==> config.mk <==
export PLATFORM = ihp-sg13g2
export DESIGN_NAME = read_sched
export DESIGN_NICKNAME = d
export VERILOG_FILES = /design/src/rtl/read_sched.sv
export SDC_FILE = /design/constraint.sdc
export NUM_CORES = 1
export LEC_CHECK = 0
export BUFFER_PORTS_ARGS = -buffer_cell sg13g2_buf_2
export CORE_AREA = 20 20 83 86
export DETAILED_ROUTE_END_ITERATION = 10
export DIE_AREA = 0 0 103 106
export GPL_ROUTABILITY_DRIVEN = 0
export PLACE_DENSITY = 0.73
export SLEW_MARGIN = 10
export SYNTH_ARGS = -nofsm -noshare
export SYNTH_HDL_FRONTEND = slang
export SYNTH_SLANG_ARGS = --single-unit
==> constraint.sdc <==
create_clock -name clk -period 0.9 [get_ports clk]
set_clock_uncertainty 0.05 [all_clocks]
set_input_delay 0.225 -clock clk [delete_from_list [all_inputs] [get_ports clk]]
set_output_delay 0.225 -clock clk [all_outputs]
set_load 0.005 [all_outputs]
==> src/rtl/read_sched.sv <==
// Round-robin scheduler granting one of two requesters a BEATS-cycle row read.
// All outputs are flops updated alongside the state register (Moore).
module read_sched #(
    parameter int BEATS = 32
) (
    input  logic       clk,
    input  logic       rst_n,
    input  logic       req_a,
    input  logic [4:0] addr_a,
    input  logic       req_b,
    input  logic [4:0] addr_b,
    output logic       gnt_a,
    output logic       gnt_b,
    output logic       done_a,
    output logic       done_b,
    output logic       read_en,
    output logic [4:0] in_addr,
    output logic       busy
);

    typedef enum logic [1:0] {
        IDLE,
        LAUNCH,
        BUSY,
        DONE
    } state_t;

    state_t     state;
    logic [5:0] beat;
    logic       owner_b;
    logic       last_b;
    logic       pick_b;

    // B wins when alone, or when both ask and A was served last.
    assign pick_b = req_b && !(req_a && last_b);

    always_ff @(posedge clk or negedge rst_n) begin
        if (!rst_n) begin
            state   <= IDLE;
            beat    <= '0;
            owner_b <= 1'b0;
            last_b  <= 1'b1;
            in_addr <= '0;
            gnt_a   <= 1'b0;
            gnt_b   <= 1'b0;
            done_a  <= 1'b0;
            done_b  <= 1'b0;
            read_en <= 1'b0;
            busy    <= 1'b0;
        end else begin
            gnt_a   <= 1'b0;
            gnt_b   <= 1'b0;
            done_a  <= 1'b0;
            done_b  <= 1'b0;
            read_en <= 1'b0;
            unique case (state)
                IDLE: begin
                    if (req_a || req_b) begin
                        owner_b <= pick_b;
                        in_addr <= pick_b ? addr_b : addr_a;
                        gnt_a   <= !pick_b;
                        gnt_b   <= pick_b;
                        read_en <= 1'b1;
                        busy    <= 1'b1;
                        state   <= LAUNCH;
                    end
                end
                LAUNCH: begin
                    beat  <= '0;
                    state <= BUSY;
                end
                BUSY: begin
                    beat <= beat + 6'd1;
                    if (beat == 6'(BEATS - 1)) begin
                        done_a <= !owner_b;
                        done_b <= owner_b;
                        state  <= DONE;
                    end
                end
                DONE: begin
                    last_b <= owner_b;
                    busy   <= 1'b0;
                    state  <= IDLE;
                end
                default: state <= IDLE;
            endcase
        end
    end

endmodule

* Yosys cells after proc, flatten, opt, wreduce, memory -nomap -nowiden *
Cells that the tools add are included.

cells by class
  $add $sub $neg = 1
  multipliers = 0
  divide/modulo/power cells = 0
  magnitude comparators = 0
  equality and inequality tests = 6
  shift operators = 0
  mux-type cells = 17
  bitwise operators = 0
  reductions and logical operators = 12

operators by type and width
  operator               number
  $pmux W6 S2            1
  $mux W1                11
  $pmux W2 S4            1
  $add A6 B1 Y6 const B  1
  $eq A6 B5 Y1 const B   1
  $reduce_and A2 Y1      3
  $mux W5                1
  $eq A2 B2 Y1 const B   2
  $mux W2                2
  $ne A2 B2 Y1 const B   2
  $reduce_bool A2 Y1     2
  $logic_not A1 Y1       3
  $eq A2 B1 Y1 const B   1
  $logic_and A1 B1 Y1    2
  $logic_not A2 Y1       1
  $pmux W1 S2            1
  $logic_or A1 B1 Y1     1

storage, ports and cells
  flip-flop bits (word level) = 21
  bits in latches = 0
  bits in writable memories = 0
  ROM bits = 0
  bits of input ports = 14
  output and inout bits = 11
  logic and storage cells = 47
  memories kept = 0

* Depth between registers and ports, before layout *
Gate-level depths: netlist (run 1).

  word-level depth = 6
  mapped depth = 6
  depth with buffers taken out = 5

* Least setup slack after synthesis (run 1) *
Ideal clock, no wire load.

  path kind = reg2reg
  from = register state[0]
  to = register done_a
  setup time = 0.126 ns
  arrival time = 0.750 ns
  required time = 0.724 ns
  slack = -0.027 ns
  stages on the path, launching flop included = 6
  path buffers = 1
  period minus slack after synthesis = 0.927 ns
  cells stage by stage = dfrbpq_1 buf_16 nand2b_2 nor4_2 nand3b_1 nor2_1

on the way
  cells in the longest elaborated chain, start to end = 2

RTL lines
  element                 RTL line  RTL
  from (decl)             28        state_t state;
  from (signal assigned)  39        state <= IDLE;
  from (signal assigned)  65        state <= LAUNCH;
  from (signal assigned)  70        state <= BUSY;
  $eq A2 B2 Y1            56        unique case (state)
  $mux W1                 56
  to (signal assigned)    75        done_a <= !owner_b;
  to (decl)               14        output logic done_a,

No other way between the ends.
A chain may end at the register's enable or synchronous reset.

* Worst setup path in the final report (run 1) *
  from = register beat[3]
  to = register beat[3]

on the way
  cells in the longest elaborated chain, start to end = 2

RTL lines
  element                 RTL line  RTL
  from (decl)             29        logic [5:0] beat;
  from (signal assigned)  73        beat <= beat + 6'd1;
  $add A6 B1 Y6           73
  $pmux W6 S2             56

No other way between the ends.

==> results of run 1 <==
-- logic make-up after synthesis --
group / share of synthesized area [%]
AO/OA/AOI/OAI: 12.4
XOR/XNOR: 0.861
AND/OR/NAND/NOR: 20.0
buffers and inverters: 5.71
flip-flops: 61.0
-- worst reg2reg max path: cells and delay by family, from the launching register on --
kind	cells	stage delay, ns
compound gates	2	0.18
flops	1	0.21
buf+inv	4	0.27
simple gates	1	0.06
-- layout make-up --
| cell class | instances | area share [%] |
|---|---|---|
| inverter | 8 | 2.23 |
| timing repair buffer | 50 | 21.6 |
| multi-input combinational | 60 | 26.3 |
| sequential | 21 | 47.1 |
| clock buffer | 5 | 2.06 |
| clock inverter | 3 | 0.742 |
-- final timing paths --
check,cells past startpoint,slack (ns),to
worst max-delay path,7,0.008,beat[3]
worst min-delay path,3,0.14,in_addr[0]
worst max register to register,7,0.008,beat[3]
worst min register to register,2,0.24,last_b
max in group asynchronous,2,0.44,last_b
min in group asynchronous,1,0.23,in_addr[1]
-- sequential cells by signal, indices dropped and copies added, names as in the netlist --
register and cells:
owner_b 1, beat 6, busy 1, gnt_a 1
gnt_b 1, in_addr 5, done_b 1, read_en 1
last_b 1, state 2, done_a 1
-- metal layers --
| metal | vias to the layer above | track usage [%] | share of wire [%] |
|---|---|---|---|
| Metal1 | 430 | - | - |
| Metal2 | 339 | 12.4 | 64 |
| Metal3 | 16 | 5.60 | 34 |
| Metal4 | 0 | 0 | 1.9 |
| Metal5 | - | 0 | 0 |
-- layout by cell type (no fill, tap or decap), drive strengths merged --
cell,n
a21o,2
a21oi,4
a22oi,6
and2,5
and3,1
buf,55
dfrbpq,21
inv,11
nand2,13
nand2b,4
nand3,3
nand3b,1
nor2,7
nor2b,1
nor3,2
nor4,1
o21ai,9
xor2,1
-- power by group --
| group | internal [mW] | total, mW | switching [mW] |
|---|---|---|---|
| sequential | 1.72 | 1.84 | 0.119 |
| combinational | 0.454 | 0.904 | 0.450 |
| clock | 0.121 | 0.325 | 0.204 |
-- Yosys cell counts, drive strengths merged --
| cell | n |
|---|---|
| a21o | 2 |
| a21oi | 4 |
| a22oi | 6 |
| and2 | 5 |
| and3 | 1 |
| buf | 2 |
| dfrbpq | 21 |
| inv | 8 |
| nand2 | 13 |
| nand2b | 4 |
| nand3 | 3 |
| nand3b | 1 |
| nor2 | 7 |
| nor2b | 1 |
| nor3 | 2 |
| nor4 | 1 |
| o21ai | 9 |
| xor2 | 1 |
-- what timing repair did --
item,in CTS,in global routing
gates resized for setup,4,11
setup buffers,1,7
endpoints found under the setup margin,5,12
pin swaps,1,4
==> results.cfg, run 1 <==
[outcome]
status = complete, no violations

[sta]
tightestPinTransition_ns = 0.123
max_clock_freq_mhz = 1120
setup_ws_ns = 0.00755
final.period_utilization_pct = 99.2
setup_violations = 0
rsz0062_at_grt = yes
finalCriticalPeriod_ns = 0.892
whs_ns = 0.140
drv_fanout = 0
maxSlewHeadroom_pct = 95.1
tns_ns = 0
hold_viol_final = 0
finalMaxSlewViolations = 0

[routing]
vias = 785
metal2_length_um = 2110
drcViolationCount = 0
wl_um = 3280
wl_metal4_um = 62
dr.pass1.iters = 4
wl_metal3_um = 1110
viasPerCell = 5.34
first_iter_violations = 58
antenna_left = 0
drt-wirelength-per-cell_um = 22.3

[synthesis]
yosysUniqueCellTypes = 21
synth_cells = 91
synth_fp_nets = 105
synth_area_leader_cell = dfrbpq_1
yosys_warnings = 1
yosysSeqAreaShare_pct = 61.0
synth.top_cell.area_share_pct = 61.0
ys_ff_latch = 21
syn_area_mm2 = 0.00169
synth.avg_cell_area_um2 = 18.5
synth_area_leaders = dfrbpq_1 61%, nand2_1 5.2%, o21ai_1 4.8%

[floorplanning]
ioPinCount = 25
rows = 16
dieWidth_um = 103
die_h_um = 106
nWellTaps = 0
core_area_mm2 = 0.00377
start_util_pct = 44.7
design.die.area_mm2 = 0.0109

[critical_path]
cp-start-kind = flop
path_buf_inv = 4
crit_start = beat[3]
critical_path_class = flop to flop
crit_chain = buf_1 -> buf_1 -> buf_1 -> buf_1 -> nor2b_1 -> a22oi_1 -> o21ai_1
endpoint_kind = flop
critical-path-top-delay-family = buffers and inverters
r2r_start = beat[3]
cpMaxStageDelayCell = dfrbpq_1
crit_fanout = 2
slowest_delay_ns = 0.21
required_ns = 0.92
arrival_ns = 0.91
path_common_cell = buf_1

[power_and_ir_drop]
p_leak_nw = 112
irDropWorstVdd_mv = 7.07
power.density_mw_per_mm2 = 1390
power_mw = 3.07

[grt]
grt_pass1_wl_um = 4990
grt_antenna_before_repair = 0
grt_usage_pct = 4.24
grt-ovfl-total = 0
grt_pass1_vias = 816
grt_start_max_net_pins = 9

[cells_and_area]
fillers = 206
antennaDiodeCount = 0
fin_cells = 147
multiInputGateArea_um2 = 579
design_area_mm2 = 0.00220
syn2layout_area_growth_pct = 30.6
nets = 160
drive_above_1_share_pct = 34.7
utilization_pct = 58.3
ff_latch_area_mm2 = 0.00104

[place]
portBuffers = 24
place_ws_ns = -0.0362
placement.cell_area_mm2 = 0.00202
dpl.hpwl_um = 2410
dp.cells = 131

[clock_tree]
clkTransAtPathRegs_ns = 0.07
cts_tree = done
hold_buffers = 0
ctsHtreeMaxLevel = 2
clk_latency_ns = 0.20
cts_root_buffer = buf_2
cts_sinks = 21
cts_made_buffers = 5
clock_path_buffers = 2

[worst_hold_path]
worstHoldStart = addr_a[0]
hold_path.class = primary input to flop

[flow_run]
cap_violations = 0
Power figures use the tool's default switching activity.
==> run 2: changes to the inputs <==
SETUP_SLACK_MARGIN = 0.4   (was default)
==> run 2 against run 1 <==
Critical path type unchanged; the flow now finishes with violations (setup timing); worst setup slack worse by 0.063 ns; sequential cell count stayed put; maximum frequency is 6.6% lower; largest power group unchanged; largest cell class unchanged; sequential power hardly changed; cell count is 3.4% higher; critical endpoint is now beat[4]; highest routed layer unchanged.
==> results.cfg, run 2 (synthesized netlist as in run 1, its figures left out) <==
[flow_run]
cap_violations = 0

[critical_path]
arrival_ns = 0.99
crit_fanout = 3
timing.rr.end = beat[4]
endpoint_kind = flop
slowest_delay_ns = 0.20
crit_start = state[0]
cpMaxStageDelayCell = dfrbpq_2
crit_chain = nand2b_2 -> nor4_2 -> buf_1 -> xor2_1 -> and2_1
r2r_start = state[0]
crit_path_end = beat[4]
required_ns = 0.93
critical_path_class = flop to flop
cp-start-kind = flop
r2r_cells = 5
regToRegSetupSlack_ns = -0.06

[sta]
tightestPinTransition_ns = 0.131
hold_viol_final = 0
whs_ns = 0.134
final.period_utilization_pct = 106
finalCriticalPeriod_ns = 0.955
setup_ws_ns = -0.0555
finalMaxSlewViolations = 0
max_clock_freq_mhz = 1050
setup_violations = 5
rsz0062_at_grt = yes
drv_fanout = 0
maxSlewHeadroom_pct = 94.8

[worst_hold_path]
worstHoldStart = addr_a[0]
hold_path.class = primary input to flop

[place]
portBuffers = 24
dpl.hpwl_um = 2320

[floorplanning]
die_h_um = 106
dieWidth_um = 103
core_area_mm2 = 0.00377
nWellTaps = 0
design.die.area_mm2 = 0.0109
ioPinCount = 25
rows = 16
start_util_pct = 44.7

[power_and_ir_drop]
combPwrFrac_pct = 33.0
seqPwrFrac_pct = 57.1
power_mw = 3.21
clockPowerShare_pct = 10.0
p_leak_nw = 107
irDropWorstVdd_mv = 7.93
swShare_pct = 25.3
power.density_mw_per_mm2 = 1400
p_switching_mw = 0.811
power.internal_mw = 2.40

[grt]
grt_pass1_vias = 849
grt_antenna_before_repair = 0
grt_usage_pct = 4.31
grt-ovfl-total = 0
grt_pass1_wl_um = 5060
grt_start_max_net_pins = 9

[clock_tree]
ctsHtreeMaxLevel = 2
clk_latency_ns = 0.20
clkTransAtPathRegs_ns = 0.07
cts_sinks = 21
cts_tree = done
clock_path_buffers = 2
cts_made_buffers = 5
cts_root_buffer = buf_2

[cells_and_area]
antennaDiodeCount = 0
syn2layout_area_growth_pct = 35.5
drive_above_1_share_pct = 40.1
layout_commonest_cell = buf_2
largest_reg_flops = 6
nets = 165
top_regs = beat: 6 flops, in_addr: 5 flops, state: 2 flops
final_cell_mix = 34 x buf_2, 22 x buf_1, 18 x dfrbpq_1, 10 x nand2_1
regMostFlops = beat

[routing]
first_iter_violations = 67
viasPerCell = 5.39
antenna_left = 0
vias = 819
dr.pass1.iters = 4
drt-wirelength-per-cell_um = 21.0
drcViolationCount = 0
wl_um = 3190

[outcome]
failed_checks = setup timing
status = complete, but fails checks
==> run 2: cell types whose count changed in the layout (fill, tap and decap cells not counted), sizes merged <==
cell,before,now
buf,55,60
==> run 2: cell type report <==
class | instances | area, um2
fillers | 203 | 1490
inverters | 8 | 54.4
clock inverters | 3 | 16.3
repair buffers | 55 | 508
flip-flops and latches | 21 | 1030
multi-input cells | 60 | 626
clock buffers | 5 | 45.4
==> run 2: critical path: cells and delay by family (launching register included) <==
family	cells	cell delay, ns
xor gates and xnor gates	1	0.11
DFF	1	0.20
buffers and inverters	1	0.12
and+or+nand+nor	3	0.37
==> run 2: routing by layer <==
layer	GRT usage (%)	wire length, um
Metal2	12.2	1890
Metal5	0	0
Metal3	5.99	1190
Metal4	0	114
==> run 2: stage by stage <==
step	setup slack, ns	util, %	cells	cell area [um2]	TNS [ns]
finish	-0.0555	60.5	152	2280	-0.122
global route	-0.114	60.5	152	2280	-0.478
CTS	0.000435	57.1	145	2150	0
detailed placement	-0.0212	52.5	128	1980	-0.0565
global placement	-0.000855	52.5	128	1980	-0.000855
floorplan	-0.0187	-	91	1700	-0.0419
==> run 2: power groups by stage <==
stage / clock [mW] / combinational (mW) / sequential, mW
global placement: 0 / 0.734 / 1.85
CTS: 0.332 / 0.888 / 1.83
floorplan: 0 / 0.486 / 1.86
global route: 0.375 / 1.18 / 1.85
finish: 0.320 / 1.06 / 1.83
detailed placement: 0 / 0.746 / 1.86
==> run 2: repair_timing <==
action                                  4_1_cts  5_1_grt
setup buffers                                 9        7
hold endpoints to repair                      0        0
gates resized for setup                       9       17
hold buffers                                  0        0
endpoints found under the setup margin       32       32
gates cloned                                  0        0
pin swaps                                     2        8
==> run 2: how the worst min path moves through the flow <==
stage	to	slack, ns	cells after the start
final	in_addr[0]	0.13	3
after CTS	in_addr[3]	0.13	3
after global routing	in_addr[0]	0.11	3
after global placement	last_b	0.22	2
after floorplan	done_a	0.21	1
after detailed placement	last_b	0.23	2
==> run 3: changes to the inputs <==
TNS_END_PERCENT = 20   (was default)
==> run 3 against run 2 <==
The run now ends clean; critical path type unchanged; clock-buffer cell count did not move; sequential share of layout area up 1.4 points; critical endpoint is now beat[3]; via count fell by 0.73%; die area did not move; sequential cell count unchanged; highest routed layer unchanged; maximum frequency rose by 7.0%.
==> results.cfg, run 3 (synthesized netlist as in run 1, its figures left out) <==
[outcome]
status = complete, no violations

[power_and_ir_drop]
power_mw = 3.11
irDropWorstVdd_mv = 7.89
power.density_mw_per_mm2 = 1400
p_leak_nw = 111

[sta]
hold_viol_final = 0
setup_violations = 0
finalMaxSlewViolations = 0
final.period_utilization_pct = 99.2
rsz0062_at_grt = yes
maxSlewHeadroom_pct = 94.8
tightestPinTransition_ns = 0.130
finalCriticalPeriod_ns = 0.893
max_clock_freq_mhz = 1120
whs_ns = 0.140
setup_ws_ns = 0.00690
drv_fanout = 0

[floorplanning]
nWellTaps = 0
die_h_um = 106
ioPinCount = 25
start_util_pct = 44.7
dieWidth_um = 103
core_area_mm2 = 0.00377
rows = 16
design.die.area_mm2 = 0.0109

[place]
dpl.hpwl_um = 2410
dp.cells = 131
portBuffers = 24
place_ws_ns = -0.0362

[clock_tree]
ctsHtreeMaxLevel = 2
hold_buffers = 0
cts_sinks = 21
cts_tree = done
clkTransAtPathRegs_ns = 0.07
cts_root_buffer = buf_2
clock_path_buffers = 2
cts_made_buffers = 5
clk_latency_ns = 0.20

[critical_path]
endpoint_kind = flop
critical_path_class = flop to flop
slowest_delay_ns = 0.21
arrival_ns = 0.92
path_common_cell = buf_1
critical-path-top-delay-family = buffers and inverters
cpMaxStageDelayCell = dfrbpq_1
required_ns = 0.92
crit_chain = buf_1 -> buf_1 -> buf_1 -> buf_1 -> nor2b_1 -> a22oi_1 -> o21ai_1
path_buf_inv = 4
crit_fanout = 2
cp-start-kind = flop

[routing]
antenna_left = 0
drt-wirelength-per-cell_um = 22.9
dr.pass1.iters = 4
drcViolationCount = 0
vias = 813
wl_metal3_um = 1160
first_iter_violations = 69
metal2_length_um = 2130
viasPerCell = 5.49
wl_um = 3380
wl_metal4_um = 97

[grt]
grt_start_max_net_pins = 9
grt_antenna_before_repair = 0
grt_pass1_vias = 827
grt_pass1_wl_um = 5100
grt_usage_pct = 4.34
grt-ovfl-total = 0

[cells_and_area]
final_cell_mix = 33 x buf_2, 18 x dfrbpq_1, 18 x buf_1, 11 x nand2_1, 9 x o21ai_1
antennaDiodeCount = 0
multiInputGateArea_um2 = 584
largest_reg_flops = 6
fillers = 206
top_regs = beat: 6 flops, in_addr: 5 flops, state: 2 flops
ff_latch_area_mm2 = 0.00103
layout_commonest_cell = buf_2
nets = 161
regMostFlops = beat
syn2layout_area_growth_pct = 31.5
fin_cells = 148
drive_above_1_share_pct = 35.8

[worst_hold_path]
hold_path.class = primary input to flop

[flow_run]
cap_violations = 0
[run 3: changes by cell type in the layout (fill, tap and decap cells not counted), moves of 2 or more]
cell	delta
buf_1	-4
nor2_2	-3
a21oi_2	-2
nor2_1	+3
inv_2	+2
nor3_1	+2
a21oi_1	+2
nor3_2	-2
[run 3: stage by stage]
step                      TNS (ns)  cell area (um2)  utilization [%]
after floorplan            -0.0422             1690                -
after CTS                        0             2140             56.8
final                            0             2220             58.8
after detailed placement    -0.120             2020             53.5
after global placement           0             2020             53.5
after global routing        -0.107             2220             58.8
[run 3: metal layers]
layer | up-vias | share of wire [%] | track usage (%)
Metal5 | - | 0 | 0
Metal4 | 0 | 2.9 | 0
Metal3 | 19 | 34 | 5.66
Metal2 | 360 | 63 | 12.8
Metal1 | 434 | - | -
[run 3: power by group]
part / internal (mW) / switching, mW
sequential: 1.71 / 0.119
combinational: 0.480 / 0.470
clock: 0.121 / 0.206
total: 2.32 / 0.795
[run 3: worst paths after layout]
path,startpoint,to,slack (ns),cells after the start
max reg2reg,beat[3],beat[3],0.007,7
max,beat[3],beat[3],0.007,7
min reg2reg,last_b,last_b,0.24,2
max in group asynchronous,rst_n,done_b,0.44,2
min,addr_a[0],in_addr[0],0.14,3
min in group asynchronous,rst_n,in_addr[1],0.23,1
[run 3: timing repair]
item,CTS,global route
setup buffers,5,4
gates resized for setup,5,13
hold endpoints to repair,0,0
setup endpoints to repair,32,32
pin swaps,3,4
[run 3: worst reg2reg max path: cells and delay by family, from the launching register on]
kind                   cells  stage delay (ns)
AOI/OAI and AO/OA          2             0.17
DFF                        1             0.21
and+or+nand+nor            1             0.06
buffers and inverters      4             0.27
[run 3: final cells by class]
type                       count  share of cell area, %
clock buffer                   5                   2.05
inverter                       8                   2.37
multi-input combinational     60                   26.4
timing repair buffer          51                   21.8
clock inverter                 3                  0.736
sequential                    21                   46.6
